$ cat config.mk
export PLATFORM = ihp-sg13g2
export DESIGN_NAME = seq_divider
export DESIGN_NICKNAME = d
export VERILOG_FILES = /design/src/rtl/div_pkg.sv /design/src/rtl/div_step.sv /design/src/rtl/seq_divider.sv
export SDC_FILE = /design/constraint.sdc
export NUM_CORES = 1
export LEC_CHECK = 0
export BUFFER_PORTS_ARGS = -buffer_cell sg13g2_buf_4
export CORE_MARGIN = 22
export CORE_UTILIZATION = 35
export CTS_BUF_LIST = sg13g2_buf_8 sg13g2_buf_16
export CTS_CLUSTER_SIZE = 6
export DETAILED_ROUTE_END_ITERATION = 8
export PLACE_DENSITY_LB_ADDON = 0.12
export SLEW_MARGIN = 40
export SYNTH_ARGS = -nofsm -noshare
export SYNTH_HDL_FRONTEND = slang
export SYNTH_HIERARCHICAL = 1
export SYNTH_SLANG_ARGS = --single-unit
$ cat constraint.sdc
create_clock -name clk -period 4.85 [get_ports clk]
set_clock_uncertainty 0.05 [all_clocks]
set_input_delay 0 -clock clk [delete_from_list [all_inputs] [get_ports clk]]
set_output_delay 0 -clock clk [all_outputs]
set_load 0.005 [all_outputs]
$ cat src/rtl/div_pkg.sv
// Shared types and helpers for the sequential radix-2 divider.
// Signed support in the divider is enabled by defining DIV_SIGNED_EN.
package div_pkg;

  typedef enum logic [1:0] {
    IDLE = 2'd0,
    CALC = 2'd1,
    DONE = 2'd2
  } div_state_e;

  localparam int DIV_WIDTH = 32;
  localparam int MAG_W     = 64;

  // Callers zero-extend to MAG_W and truncate back; the low bits of a
  // two's-complement negation do not depend on the upper bits.
  function automatic logic [MAG_W-1:0] cond_negate(input logic [MAG_W-1:0] value,
                                                   input logic             neg);
    return neg ? (~value + MAG_W'(1)) : value;
  endfunction

endpackage

$ cat src/rtl/div_step.sv
// One combinational restoring-division step: shift in a dividend bit,
// trial-subtract the divisor, keep the difference when it does not borrow.
module div_step
  import div_pkg::*;
#(
  parameter int WIDTH = DIV_WIDTH
) (
  input  logic [WIDTH-1:0] rem_in,
  input  logic             dvd_bit,
  input  logic [WIDTH-1:0] divisor,
  output logic [WIDTH-1:0] rem_out,
  output logic             q_bit
);

  logic [WIDTH:0] acc;
  logic [WIDTH:0] diff;

  assign acc  = {rem_in, dvd_bit};
  assign diff = acc - {1'b0, divisor};

  // rem_in < divisor always holds, so acc < 2*divisor and the top bit of
  // the (WIDTH+1)-bit difference is exactly the borrow of the compare.
  assign q_bit   = ~diff[WIDTH];
  assign rem_out = q_bit ? diff[WIDTH-1:0] : acc[WIDTH-1:0];

endmodule

$ cat src/rtl/seq_divider.sv
// Multi-cycle restoring integer divider, one quotient bit per cycle.
// Define DIV_SIGNED_EN to honour is_signed (magnitudes, sign fix-up, MIN/-1).
module seq_divider
  import div_pkg::*;
#(
  parameter int WIDTH = DIV_WIDTH
) (
  input  logic             clk,
  input  logic             rst_n,
  input  logic             flush,
  input  logic             in_valid,
  output logic             in_ready,
  input  logic [WIDTH-1:0] dividend,
  input  logic [WIDTH-1:0] divisor,
  input  logic             is_signed,
  output logic             out_valid,
  input  logic             out_ready,
  output logic [WIDTH-1:0] quotient,
  output logic [WIDTH-1:0] remainder,
  output logic             div_by_zero
);

  localparam int            CW   = $clog2(WIDTH);
  localparam logic [CW-1:0] LAST = CW'(WIDTH - 1);

  div_state_e       state_reg, state_next;
  logic             accept;
  logic [CW-1:0]    count_reg;
  logic [WIDTH-1:0] rem_reg, dvd_reg, dsr_reg;
  logic [WIDTH-1:0] quotient_reg, remainder_reg;
  logic             dbz_reg;
  logic [WIDTH-1:0] dvd_mag, dsr_mag, step_rem, q_raw, q_fix, r_fix;
  logic             step_q, zero_div, overflow, last_step;

  assign zero_div  = (divisor == '0);
  assign last_step = (count_reg == LAST);
  assign q_raw     = {dvd_reg[WIDTH-2:0], step_q};

`ifdef DIV_SIGNED_EN
  logic sign_a, sign_b, neg_q_reg, neg_r_reg;

  assign sign_a   = is_signed & dividend[WIDTH-1];
  assign sign_b   = is_signed & divisor[WIDTH-1];
  assign dvd_mag  = WIDTH'(cond_negate(MAG_W'(dividend), sign_a));
  assign dsr_mag  = WIDTH'(cond_negate(MAG_W'(divisor), sign_b));
  assign overflow = is_signed && (dividend == {1'b1, {(WIDTH-1){1'b0}}}) && (&divisor);
  assign q_fix    = WIDTH'(cond_negate(MAG_W'(q_raw), neg_q_reg));
  assign r_fix    = WIDTH'(cond_negate(MAG_W'(step_rem), neg_r_reg));

  always_ff @(posedge clk or negedge rst_n) begin
    if (!rst_n) begin
      neg_q_reg <= 1'b0;
      neg_r_reg <= 1'b0;
    end else if (accept) begin
      neg_q_reg <= sign_a ^ sign_b;
      neg_r_reg <= sign_a;
    end
  end
`else
  logic unused_is_signed;

  assign unused_is_signed = is_signed;
  assign dvd_mag  = dividend;
  assign dsr_mag  = divisor;
  assign overflow = 1'b0;
  assign q_fix    = q_raw;
  assign r_fix    = step_rem;
`endif

  div_step #(.WIDTH(WIDTH)) u_step (
    .rem_in  (rem_reg),
    .dvd_bit (dvd_reg[WIDTH-1]),
    .divisor (dsr_reg),
    .rem_out (step_rem),
    .q_bit   (step_q)
  );

  always_ff @(posedge clk or negedge rst_n) begin
    if (!rst_n) state_reg <= IDLE;
    else        state_reg <= state_next;
  end

  always_comb begin
    state_next = state_reg;
    in_ready   = 1'b0;
    out_valid  = 1'b0;
    accept     = 1'b0;
    case (state_reg)
      IDLE: begin
        in_ready = 1'b1;
        if (in_valid && !flush) begin
          accept     = 1'b1;
          state_next = (zero_div || overflow) ? DONE : CALC;
        end
      end
      CALC: if (last_step) state_next = DONE;
      DONE: begin
        out_valid = 1'b1;
        if (out_ready) state_next = IDLE;
      end
      default: state_next = IDLE;
    endcase
    if (flush) state_next = IDLE;
  end

  // The dividend register shifts left each step and fills with quotient bits.
  always_ff @(posedge clk or negedge rst_n) begin
    if (!rst_n) begin
      count_reg     <= '0;
      rem_reg       <= '0;
      dvd_reg       <= '0;
      dsr_reg       <= '0;
      quotient_reg  <= '0;
      remainder_reg <= '0;
      dbz_reg       <= 1'b0;
    end else if (accept) begin
      count_reg <= '0;
      rem_reg   <= '0;
      dvd_reg   <= dvd_mag;
      dsr_reg   <= dsr_mag;
      dbz_reg   <= zero_div;
      if (zero_div) begin
        quotient_reg  <= '1;
        remainder_reg <= dividend;
      end else if (overflow) begin
        quotient_reg  <= dividend;
        remainder_reg <= '0;
      end
    end else if (state_reg == CALC && !flush) begin
      count_reg <= count_reg + CW'(1);
      rem_reg   <= step_rem;
      dvd_reg   <= q_raw;
      if (last_step) begin
        quotient_reg  <= q_fix;
        remainder_reg <= r_fix;
      end
    end
  end

  assign quotient    = quotient_reg;
  assign remainder   = remainder_reg;
  assign div_by_zero = dbz_reg;

endmodule
======== Word-level counts from Yosys, hierarchy flattened ========
Cells that the tools add are included.
Widths: inputs -> output; s select.
cells by class
  $add $sub $neg .......................... 2
  eq/ne operators ......................... 7
  multiplexer cells ....................... 25
  bitwise gates (word level) .............. 1
  reductions and logical operators ........ 9
operators by type and width
  operator             count
  $mux 32              13
  $sub 33x32->33       1
  $logic_not 32->1     1
  $mux 2               5
  $mux 5               2
  $ne 3x3->1 const B   3
  $pmux 2 s3           1
  $reduce_and 3->1     2
  $add 5x1->5 const B  1
  $eq 5x5->1 const B   1
  $mux 1               4
  $reduce_bool 2->1    2
  $eq 2x1->1 const B   1
  $eq 2x2->1 const B   1
  $logic_and 1x1->1    2
  $logic_not 2->1      1
  $ne 2x1->1 const B   1
  $logic_not 1->1      1
  $not 1->1            1
word-level totals
  flip-flop bits (word level) ............. 168

======== Longest topological paths before layout ========
Gate-level depths: netlist of run 1.
  depth in word-level cells ............... 6
  depth in mapped cells ................... 20
  gate-level depth less buffers ........... 16

======== Hierarchy ========
The synthesis of run 1 kept the hierarchy.
by module, submodules not included
  module       times used  cells each  area an instance (sq um)  seq. area each (sq um)
  seq_divider  1           808         14570.8                   8230.1
  div_step     1           849         8516.2                    0.0

======== Least setup slack after synthesis of run 1 ========
No wires, ideal clock.
  path kind ............................... flip-flop to flip-flop
  start point ............................. reg dsr_reg[0]
  end point ............................... reg remainder_reg[16], in the netlist remainder[16]
  setup time .............................. 0.138 ns
  arrival ................................. 2.442 ns
  path slack .............................. 2.220 ns
  cell stages (with the launch flop) ...... 20
  path buffers ............................ 3
  period minus slack after synthesis ...... 2.630 ns
  cell sequence ........................... dfrbpq_1 -> nor2b_2 -> buf_8 -> a221oi_1 -> a22oi_1 -> a221oi_1 -> or4_1 -> buf_4 -> a21o_2 -> a221oi_1 -> or3_2 -> a21oi_2 -> nor2_2 -> buf_8 -> mux4_1 -> nand2_1 -> inv_1 -> nor4_1 -> a21oi_1 -> a221oi_1
on the way
  word-level cells in the longest chain between the ends .. 5
ends and longest elaborated chain
  element                   line                source
  start: declaration        seq_divider.sv:29   logic [WIDTH-1:0] rem_reg, dvd_reg, dsr_reg;
  start signal: assignment  seq_divider.sv:120  dsr_reg <= dsr_mag;
  $sub 33x32->33            div_step.sv:19      assign diff = acc - {1'b0, divisor};
  $mux 32                   div_step.sv:24      assign rem_out = q_bit ? diff[WIDTH-1:0] : acc[WIDTH-1:0];
  via r_fix[16]             seq_divider.sv:32   logic [WIDTH-1:0] dvd_mag, dsr_mag, step_rem, q_raw, q_fix, r_fix;
  $mux 32                   seq_divider.sv:133  if (last_step) begin
  $mux 32                   seq_divider.sv:129  end else if (state_reg == CALC && !flush) begin
  $mux 32                   seq_divider.sv:116  end else if (accept) begin
  end signal: assignment    seq_divider.sv:124  remainder_reg <= dividend;
  end signal: assignment    seq_divider.sv:135  remainder_reg <= r_fix;
  end: declaration          seq_divider.sv:30   logic [WIDTH-1:0] quotient_reg, remainder_reg;
The timed path passes the listed nets, and every way through them passes these cells. The select of a mux whose other input is x is not followed.
A chain may end at the register's enable or synchronous reset.

======== Worst setup path after layout of run 1 ========
  start point ............................. reg dsr_reg[0]
  end point ............................... reg remainder_reg[27], in the netlist remainder[27]
The elaborated chain is that of the path after synthesis.

==> metrics.md, run 1 <==
| Metric | Value |
|---|---|
| Sequential share of the synthesized area | 0.356 |
| Worst slack, placed | approximately 1.2 ns |
| Crit path DAT | 3.85 ns |
| # rows | 67 |
| First DRT Iteration DRCs | 888 |
| FF+latch area | 0.00823 mm2 |
| Setup Fix Bufs, Post-CTS | 0 |
| Worst Path Buf+Inv | 3 |
| Post-synthesis compound-gate area fraction | 0.172 |
| Setup slack, reg-to-reg | 1.18 ns |
| Biggest area consumer among synthesized cells | dfrbpq_1 |
| Final setup violation count | 0 |
| H-Tree Depth | 5 |
| Clock transition at path regs | 0.03 ns |
| Leakage power | 2490 nW |
| Mux contribution to synthesized area | 0.0551 |
| Starting Density | 0.356 |
| Die area | between 0.09 and 0.1 mm2 |
| CP startpoint kind | flip-flop |
| XOR/XNOR share of the synthesized area | 0.0201 |
| Unrepaired setup endpoints after global routing | false |
| Slowest stage cell, crit path | or4_1 |
| Main combinational cell family by area after synthesis | simple AND/OR/NAND/NOR gates |
| CP peak stage delay | roughly 0.33 ns |
| Worst hold path type | input pin to async pin |
| Multi-input logic area | 0.0121 mm2 |
| Final WL | 61600 um |
| TAP cells | 0 |
| Tmin final | 3.67 ns |
| Worst Setup Slack, final | ~1.2 ns |
| Synth top area share | 0.356 |
| Num ports | 137 |
| Critical path's top delay family | compound AO/OA/AOI/OAI gates |
| Cell mode on critical path | a221oi_1 |
| Largest net degree at the start of global routing | 17 |
| Max-cap viol count | 0 |
| Vias/cell | between 6 and 7 |
| FF-to-FF Start | dsr_reg[0] |
| Worst-Margin Slew | 0.397 ns |
| FF-to-FF path depth | 18 |
| Critical-path maximum fanout | 8 |
| Req. time, crit path | just over 5 ns |
| Power density cells | ~240 mW/mm2 |
| Gr usage total | 0.0886 |
| Hold Violations, Final | 0 |
| Die W | between 300 and 400 um |
| Simple-gate share of the synthesized area | 0.276 |
| Crit Path Category | flip-flop to flip-flop |
| Mean Syn Cell Area | 13.9 um2 |
| Fin Setup TNS | 0 ns |
| Global route total overflow | 0 |
| Crit path cell chain | nor2b_2, a221oi_1, a22oi_1, a221oi_1, or4_1, a21o_2, a221oi_1, or3_2, a21oi_2, nor2_2, buf_1, buf_1, mux2_1, nand4_1, inv_1, nor4_1, a21oi_1, a221oi_1 |
| RePlAce Congestion | 0.521 |
| CTS sink count | between 150 and 200 |
| Setup crit end kind | flip-flop |
| Max-fanout violation count | 1 |
| #FFs+latches synth | 168 |
| Core Region | 0.0649 mm2 |
| Violated checks | fanout limit |
| Drt drc | 0 |
| Number of diodes | 0 |
| Mapped Nets | 1727 |
| HPWL Detailed | slightly below 50000 um |
| Yosys cell types | 41 |
| Slew Limit Fails | 0 |
| Root buf cell | buf_8 |
| DR pass1 iterations | 5 |
| Top cells by area, synth | dfrbpq_1, a221oi_1, nor4_1 |
| Fill cell count | 4071 |
| First-pass GRT wire length | 93600 um |
| Finished Cell Area | between 0.02 and 0.03 mm2 |
| Share of post-route cells with drive strength above 1 | 0.105 |
| Post-Synthesis Cells | 1657 |
| RR Endpoint | remainder[27] |
| CTS max path bufs | 3 |
| Wirelength per Cell | 31.3 um |
| TritonCTS clock tree | done |
| Post-DP Area | 0.0248 mm2 |
| Initial antenna violation count | 0 |
| Number of global-route vias before repair | 13344 |
| Status | complete, but fails checks |
| CTS resizes | 0 |
| Final Util | 0.423 |
| Mapped Area | 0.0231 mm2 |
| CTS Buf Count | 49 |
| VDD IR-drop max | 4.70 mV |
| Total power | 6.64 mW |
| Fmax | around 0.27 GHz |
| NumNets Final | 2030 |
| Worst slew margin | 0.842 |
| # port buffers | 135 |
| Area growth syn-to-layout | 18.9% |
| Synth Warn # | 4 |
| Via count | 13384 |
| Main synth FF type | dfrbpq_1 |
| Worst-Skew Late Latency | 0.38 ns |
| Final ANT Viol Nets | 0 |
| Die Height | about 300 um |
| Hold buffer count at cts | 68 |
| Period Utilization, post-route | 0.756 |
## final cells by class
cell class                 count  share of cell area
multi-input combinational   1149               0.440
sequential                   168               0.300
timing repair buffer         423               0.170
clock buffer                  49              0.0548
inverter                     169              0.0338
clock inverter                 8             0.00159
## logic make-up (layout without fill, tap and decap cells)
| family | after synthesis | in the layout |
|---|---|---|
| simple gates | 686 | 686 |
| xor+xnor | 32 | 32 |
| mux | 69 | 69 |
| flops | 168 | 168 |
| buf+inv | 340 | 649 |
| compound gates | 362 | 362 |
## metrics by stage
| stage | hold slack (ns) | cells |
|---|---|---|
| 5_1_grt | 0.124 | 1966 |
| 2_1_floorplan | 0.0470 | 1657 |
| 4_1_cts | 0.121 | 1966 |
| 3_3_place_gp | 0.151 | 1841 |
| 3_5_place_dp | 0.153 | 1841 |
| 6_report | 0.150 | 1966 |
## routing by layer
| layer | track usage | up-vias | routed length, um |
|---|---|---|---|
| Metal1 | - | 6683 | - |
| Metal2 | 0.217 | 6290 | 31000 |
| Metal3 | 0.143 | 409 | 27900 |
| Metal4 | 0.00205 | 2 | 2680 |
| Metal5 | 0 | - | 0 |
## Yosys cell counts, types with 8 or more instances
cell,number
nand3_1,54
and3_1,8
nand2b_1,35
and4_1,12
a21o_1,9
a221oi_1,92
dfrbpq_1,168
buf_2,24
a22oi_1,79
nor4_1,118
nand4_1,59
nand2_1,86
nor3_1,45
nor2_1,176
xor2_1,12
a21oi_1,101
buf_8,23
or4_1,11
inv_1,165
o21ai_1,78
mux2_1,68
nor2b_1,34
buf_1,103
buf_4,20
nor4_2,8
and2_1,18
xnor2_1,20
## power breakdown
group          switching (mW)  internal [mW]
clock network           0.497          0.984
logic                    1.44           1.05
registers               0.295           2.37
## worst max path at each step
stage / startpoint / to / slack (ns) / cells after the start
detailed placement: dsr_reg[0] / remainder[9] / 1.19 / 18
CTS: dsr_reg[0] / remainder[10] / 1.17 / 18
finish: dsr_reg[0] / remainder[27] / 1.18 / 18
global placement: dsr_reg[0] / remainder[7] / 1.19 / 18
global route: dsr_reg[0] / remainder[9] / 0.92 / 18
floorplan: dsr_reg[0] / remainder[16] / 2.22 / 19
## cells in the final DEF (no fill, tap or decap), types with 11 or more instances in the layout
cell and instances:
and2_1 18, mux2_1 68, buf_8 33, a21oi_1 101, inv_1 173, xor2_1 12
and4_1 12, or4_1 11, dfrbpq_1 168, nor2_1 176, a22oi_1 79, nor3_1 45
a221oi_1 92, nor4_1 118, nor2b_1 34, dlygate4sd3_1 68, nand3_1 54, xnor2_1 20
nand2b_1 35, o21ai_1 78, nand4_1 59, buf_1 220, nand2_1 86, buf_4 135
buf_16 16
## worst register-to-register path: stages, from the launching register on
cell      delay (ns)
dfrbpq_1        0.19
nor2b_2         0.22
a221oi_1        0.14
a22oi_1         0.21
a221oi_1        0.21
or4_1           0.33
a21o_2          0.19
a221oi_1        0.19
or3_2           0.16
a21oi_2         0.13
nor2_2          0.24
buf_1           0.22
buf_1           0.22
mux2_1          0.21
nand4_1         0.08
inv_1           0.06
nor4_1          0.23
a21oi_1         0.08
a221oi_1        0.15
(Power assumes the default switching activity.)
==> run 2: changes to the inputs <==
- clock period: 4.85 -> 3.3 ns (I/O delays scaled with it)
==> run 2 against run 1 <==
  * The flow still finishes with violations (fanout limit)
  * Utilization up 0.73 points
  * Wire length up 1.6%
  * Hold slack better by 0.0048 ns
  * Cell area up 1.7%
  * Worst setup slack got worse by 1.0 ns
  * Clock power up 47%
  * Global-route usage rose by 0.084 points
  * Non-clock buffer count rose by 45
==> metrics.md, run 2 (synthesized netlist as in run 1, its figures left out) <==
| Metric | Value |
|---|---|
| Starting Density | 0.356 (unchanged) |
| Die area | 0.0905 mm2 (unchanged) |
| Violated checks | fanout limit (unchanged) |
| Status | complete, but fails checks (unchanged) |
| Root buf cell | buf_8 (unchanged) |
| Largest net degree at the start of global routing | 17 (unchanged) |
| Initial antenna violation count | 0 (unchanged) |
| CTS sink count | 168 (unchanged) |
| Commonest cells after routing, fill and taps aside | buf_1, nor2_1, inv_1, dfrbpq_1, buf_4 (unchanged) |
| Post-DP Area | 0.0252 mm2 (was 0.0248 mm2) |
| Req. time, crit path | 3.48 ns (was 5.04 ns) |
| VDD IR-drop max | 9.30 mV (was 4.70 mV) |
| Cell mode on critical path | a221oi_1 (unchanged) |
| H-Tree Depth | 5 (unchanged) |
| Critical-path maximum fanout | 8 (unchanged) |
| Slowest stage cell, crit path | or4_1 (unchanged) |
| Final WL | 62600 um (was 61600 um) |
| Non-Filler Instances | 2011 (was 1966) |
| Period Utilization, post-route | 0.951 (was 0.756) |
| Worst-Margin Slew | 0.497 ns (was 0.397 ns) |
| Fin Setup TNS | 0 ns (unchanged) |
| DR pass1 iterations | 5 (unchanged) |
| First-pass GRT wire length | 94100 um (was 93600 um) |
| TAP cells | 0 (unchanged) |
| Crit Path Category | flip-flop to flip-flop (unchanged) |
| Final ANT Viol Nets | 0 (unchanged) |
| Power density cells | 356 mW/mm2 (was 242 mW/mm2) |
| Tmin final | 3.14 ns (was 3.67 ns) |
| Hold path start | divisor[8] |
| Setup crit end kind | flip-flop (unchanged) |
| Die W | 301 um (unchanged) |
| RePlAce Congestion | 0.523 (was 0.521) |
| Number of global-route vias before repair | 13368 (was 13344) |
| Share of post-route cells with drive strength above 1 | 0.113 (was 0.105) |
| Worst Setup Slack, final | 0.163 ns (was 1.18 ns) |
| CP peak stage delay | 0.29 ns (was 0.33 ns) |
| Worst slack, placed | 0.0415 ns (was 1.19 ns) |
| # rows | 67 (unchanged) |
| Crit path cell chain | nor2b_2, a221oi_1, a22oi_1, a221oi_1, buf_1, or4_1, a21o_2, a221oi_1, or3_2, a21oi_2, nor2_2, buf_8, buf_2, buf_1, nand4_1, nand4_1, inv_1, nor4_1, a21oi_1, a221oi_1 (was nor2b_2, a221oi_1, a22oi_1, a221oi_1, or4_1, a21o_2, a221oi_1, or3_2, a21oi_2, nor2_2, buf_1, buf_1, mux2_1, nand4_1, inv_1, nor4_1, a21oi_1, a221oi_1) |
| Dpl cells | 1882 (was 1841) |
| Core Region | 0.0649 mm2 (unchanged) |
| Gr usage total | 0.0894 (was 0.0886) |
| # port buffers | 135 (unchanged) |
| Worst-Skew Late Latency | 0.38 ns (about the same) |
| Number of diodes | 0 (unchanged) |
| Slew Limit Fails | 0 (unchanged) |
| CP startpoint kind | flip-flop (unchanged) |
| Worst hold path type | input pin to flip-flop (was input pin to async pin) |
| Fmax | 0.319 GHz (was 0.273 GHz) |
| Die Height | 301 um (unchanged) |
| Total power | 9.95 mW (was 6.64 mW) |
| Drt drc | 0 (unchanged) |
| Via count | 13466 (was 13384) |
| FF-to-FF Start | dsr_reg[0] (unchanged) |
| Most common cell after layout, fill and taps aside | buf_1 (unchanged) |
| Area growth syn-to-layout | 21.0% (was 18.9%) |
| Clock transition at path regs | 0.03 ns (about the same) |
| Hold Violations, Final | 0 (unchanged) |
| Leakage power | 2470 nW (was 2490 nW) |
| HPWL Detailed | 49500 um (was 48700 um) |
| Wirelength per Cell | 31.1 um (was 31.3 um) |
| NumNets Final | 2075 (was 2030) |
| Finished Cell Area | 0.0279 mm2 (was 0.0275 mm2) |
| Max-cap viol count | 0 (unchanged) |
| Final setup violation count | 0 (unchanged) |
| CP Launch Point | dsr_reg[0] (unchanged) |
| Max-fanout violation count | 1 (unchanged) |
| Vias/cell | 6.70 (was 6.81) |
| TritonCTS clock tree | done (unchanged) |
| CTS Buf Count | 49 (unchanged) |
| CTS max path bufs | 3 (unchanged) |
| Num ports | 137 (unchanged) |
| Worst slew margin | 0.802 (was 0.842) |
| First DRT Iteration DRCs | 846 (was 888) |
| Crit path DAT | 3.32 ns (was 3.85 ns) |
| Global route total overflow | 0 (unchanged) |
==> run 2: cell types whose count changed in the layout (fill, tap and decap cells not counted), sizes merged <==
cell  delta
buf     +45
==> run 2: where the power goes <==
group / switching (mW) / internal [mW] / total [mW]
registers: 0.394 / 3.49 / 3.88
clock network: 0.732 / 1.45 / 2.18
logic: 2.23 / 1.66 / 3.89
==> run 2: worst max-delay path: cells and delay by family (launching register included) <==
family                 cells  cell delay [ns]
DFF                        1             0.20
and+or+nand+nor            7             1.10
buffers and inverters      5             0.53
AOI/OAI and AO/OA          8             1.10
==> run 2: stage by stage <==
step	utilization	hold slack (ns)
detailed placement	0.388	0.151
global placement	0.388	0.151
finish	0.430	0.155
CTS	0.429	0.125
global route	0.430	0.127
floorplan	-	0.0470
==> run 2: layout make-up <==
cell class	instances	area [um2]
multi-input cells	1149	12100
repair buffers	468	5110
clock inverters	8	43.5
flip-flops and latches	168	8230
clock buffers	49	1500
inverters	169	927
fillers	4049	37000
==> run 2: worst paths after layout <==
kind                       cells past startpoint  slack, ns       endpoint
setup / recovery                              20       0.16  remainder[28]
hold / removal                                 3       0.16     dsr_reg[8]
setup reg to reg                              20       0.16  remainder[28]
hold reg to reg                                2       0.24    div_by_zero
max in group asynchronous                      5       2.21    dvd_reg[28]
min in group asynchronous                      2       0.17    quotient[4]
==> run 2: what timing repair did <==
action	CTS	global route
resized for setup	0	7
endpoints found under the setup margin	0	30
endpoints found under the hold margin	113	0
hold buffers	68	0
setup buffers	0	4
==> run 2: routing by layer <==
metal / wire length, um / track usage
Metal2: 32200 / 0.220
Metal3: 28200 / 0.144
Metal4: 2240 / 0.000764
Metal5: 0 / 0
==> run 3: changes to the inputs <==
- BUFFER_PORTS_ARGS: -buffer_cell sg13g2_buf_4 -> -buffer_cell sg13g2_buf_2
==> run 3 against run 2 <==
  * The run still ends with fanout limit unresolved
  * Critical path type unchanged
  * Largest cell class unchanged
  * Utilization decreased by 0.98 points
  * Sequential share of layout area is 0.69 points higher
  * Global-route usage about the same
  * Clock power about the same
  * Hold slack worse by 0.073 ns
  * Non-clock buffer count grew 16
  * Highest routed layer is now Metal5
  * Count of clock-buffer cells in the layout unchanged
==> metrics.md, run 3 (synthesized netlist as in run 1, its figures left out) <==
| Metric | Value |
|---|---|
| Drt drc | 0 (unchanged) |
| Max-fanout violation count | 1 (unchanged) |
| Slowest stage cell, crit path | nor4_1 (was or4_1) |
| Metal4 WL | 3480 um (was 2240 um) |
| WL Metal2 | 31100 um (was 32200 um) |
| Crit Path Category | flip-flop to flip-flop (unchanged) |
| Setup crit end kind | flip-flop (unchanged) |
| Largest net degree at the start of global routing | 17 (unchanged) |
| Wirelength per Cell | 30.9 um (was 31.1 um) |
| Die Height | 301 um (unchanged) |
| Die area | 0.0905 mm2 (unchanged) |
| Slew Limit Fails | 0 (unchanged) |
| Num ports | 137 (unchanged) |
| Final setup violation count | 0 (unchanged) |
| Worst hold path type | input pin to flip-flop (unchanged) |
| Worst slack, placed | 0.108 ns (was 0.0415 ns) |
| Number of diodes | 0 (unchanged) |
| Tmin final | 3.11 ns (was 3.14 ns) |
| CTS sink count | 168 (unchanged) |
| Share of post-route cells with drive strength above 1 | 0.113 (about the same) |
| Violated checks | fanout limit (unchanged) |
| Via count | 13653 (was 13466) |
| Initial antenna violation count | 0 (unchanged) |
| Leakage power | 2480 nW (was 2470 nW) |
| NumNets Final | 2091 (was 2075) |
| Global route total overflow | 0 (unchanged) |
| TAP cells | 0 (unchanged) |
| Clock transition at path regs | 0.03 ns (about the same) |
| Worst-Skew Late Latency | 0.38 ns (about the same) |
| Period Utilization, post-route | 0.943 (was 0.951) |
| # port buffers | 135 (unchanged) |
| First-pass GRT wire length | 94300 um (was 94100 um) |
| CTS max path bufs | 3 (unchanged) |
| CTS Buf Count | 49 (unchanged) |
| Gr usage total | 0.0897 (was 0.0894) |
| Sw power | 3.34 mW (was 3.35 mW) |
| Commonest cells after routing, fill and taps aside | buf_1, nor2_1, inv_1, dfrbpq_1, buf_2 (was buf_1, nor2_1, inv_1, dfrbpq_1, buf_4) |
| Area growth syn-to-layout | 18.2% (was 21.0%) |
| VDD IR-drop max | 8.17 mV (was 9.30 mV) |
| Starting Density | 0.356 (unchanged) |
| Most common cell after layout, fill and taps aside | buf_1 (unchanged) |
| Crit path DAT | 3.29 ns (was 3.32 ns) |
| Total power | 9.84 mW (was 9.95 mW) |
| Worst-Margin Slew | 0.437 ns (was 0.497 ns) |
| Critical-path maximum fanout | 8 (unchanged) |
| Status | complete, but fails checks (unchanged) |
| Vias/cell | 6.74 (was 6.70) |
| Fmax | 0.321 GHz (was 0.319 GHz) |
| Number of global-route vias before repair | 13554 (was 13368) |
| Switching share of power | 0.340 (was 0.337) |
| Die W | 301 um (unchanged) |
| Root buf cell | buf_8 (unchanged) |
| Non-Filler Instances | 2027 (was 2011) |
| RePlAce Congestion | 0.525 (was 0.523) |
| Final ANT Viol Nets | 0 (unchanged) |
| Combinational share of power | 0.383 (was 0.391) |
| Power density cells | 360 mW/mm2 (was 356 mW/mm2) |
| TritonCTS clock tree | done (unchanged) |
| DR pass1 iterations | 5 (unchanged) |
| DR WL Metal3 | 28000 um (was 28200 um) |
| Hold Violations, Final | 0 (unchanged) |
| Dpl cells | 1896 (was 1882) |
| Cell mode on critical path | a221oi_1 (unchanged) |
| Critical path's top delay family | simple AND/OR/NAND/NOR gates (unchanged) |
| Crit path cell chain | nor2b_2, a221oi_1, a22oi_1, a221oi_1, buf_2, or4_1, a21o_2, a221oi_1, or3_2, a21oi_2, nor2_2, buf_4, nand4_1, nand4_1, inv_1, nor4_1, a21oi_1, a221oi_1 (was nor2b_2, a221oi_1, a22oi_1, a221oi_1, buf_1, or4_1, a21o_2, a221oi_1, or3_2, a21oi_2, nor2_2, buf_8, buf_2, buf_1, nand4_1, nand4_1, inv_1, nor4_1, a21oi_1, a221oi_1) |
| Req. time, crit path | 3.48 ns (about the same) |
| Worst Setup Slack, final | 0.190 ns (was 0.163 ns) |
| Unrepaired setup endpoints after global routing | false |
| # rows | 67 (unchanged) |
| Sequential power share | 0.394 (was 0.390) |
| HPWL Detailed | 49500 um (about the same) |
| H-Tree Depth | 5 (unchanged) |
| Max-cap viol count | 0 (unchanged) |
| Clock share of power | 0.223 (was 0.219) |
| Final WL | 62600 um (about the same) |
| Fin Setup TNS | 0 ns (unchanged) |
| CP peak stage delay | 0.28 ns (was 0.29 ns) |
| Cell internal pwr | 6.49 mW (was 6.60 mW) |
| CP startpoint kind | flip-flop (unchanged) |
| First DRT Iteration DRCs | 920 (was 846) |
| Worst slew margin | 0.826 (was 0.802) |
| Worst Path Buf+Inv | 3 (was 5) |
| Core Region | 0.0649 mm2 (unchanged) |
==> run 3: timing repair <==
item	CTS	global route
hold buffers	67	0
gates resized for setup	0	9
endpoints found under the hold margin	109	0
setup buffers	0	7
setup endpoints to repair	0	26
==> run 3: power by group through the flow <==
stage               registers, mW  clock network [mW]  logic (mW)
finish                       3.88                2.19        3.77
global route                 3.94                2.31        4.17
CTS                          3.88                2.22        3.72
detailed placement           3.90                   0        3.64
global placement             3.90                   0        3.61
floorplan                    3.74                   0        2.56
==> run 3: per-stage QoR <==
step	instance area [um2]	hold WS, ns	util
after global routing	27300	0.103	0.421
after detailed placement	24600	0.159	0.378
after floorplan	23100	0.0470	-
after global placement	24600	0.157	0.378
final	27300	0.0820	0.421
after CTS	27200	0.0585	0.419
==> run 3: worst paths after layout <==
| path | startpoint | end | slack, ns | cells after the start |
|---|---|---|---|---|
| min in group asynchronous | rst_n | dvd_reg[6] | 0.15 | 2 |
| max in group asynchronous | rst_n | quotient[28] | 2.09 | 6 |
| max reg2reg | dsr_reg[0] | remainder[24] | 0.19 | 18 |
| max | dsr_reg[0] | remainder[24] | 0.19 | 18 |
| min | in_valid | dvd_reg[29] | 0.08 | 5 |
| min reg2reg | div_by_zero | div_by_zero | 0.23 | 2 |
==> run 3: worst min-delay path, stage by stage <==
cell and delay, ns:
buf_2 0.06, nor2b_1 0.08, and2_1 0.18, a22oi_1 0.11
o21ai_1 0.05
==> run 3: cell type report <==
cell class	instances	area, um2
clock buffer	49	1500
sequential	168	8230
inverter	169	927
multi-input combinational	1149	12100
clock inverter	8	43.5
timing repair buffer	484	4470
fill	4144	37600
==> run 3: routing by layer <==
| metal | part of all wire | global-route usage | vias to the layer above |
|---|---|---|---|
| Metal1 | - | - | 6825 |
| Metal2 | 0.50 | 0.219 | 6325 |
| Metal3 | 0.45 | 0.144 | 497 |
| Metal4 | 0.056 | 0.00344 | 6 |
| Metal5 | 0.00037 | 0 | - |
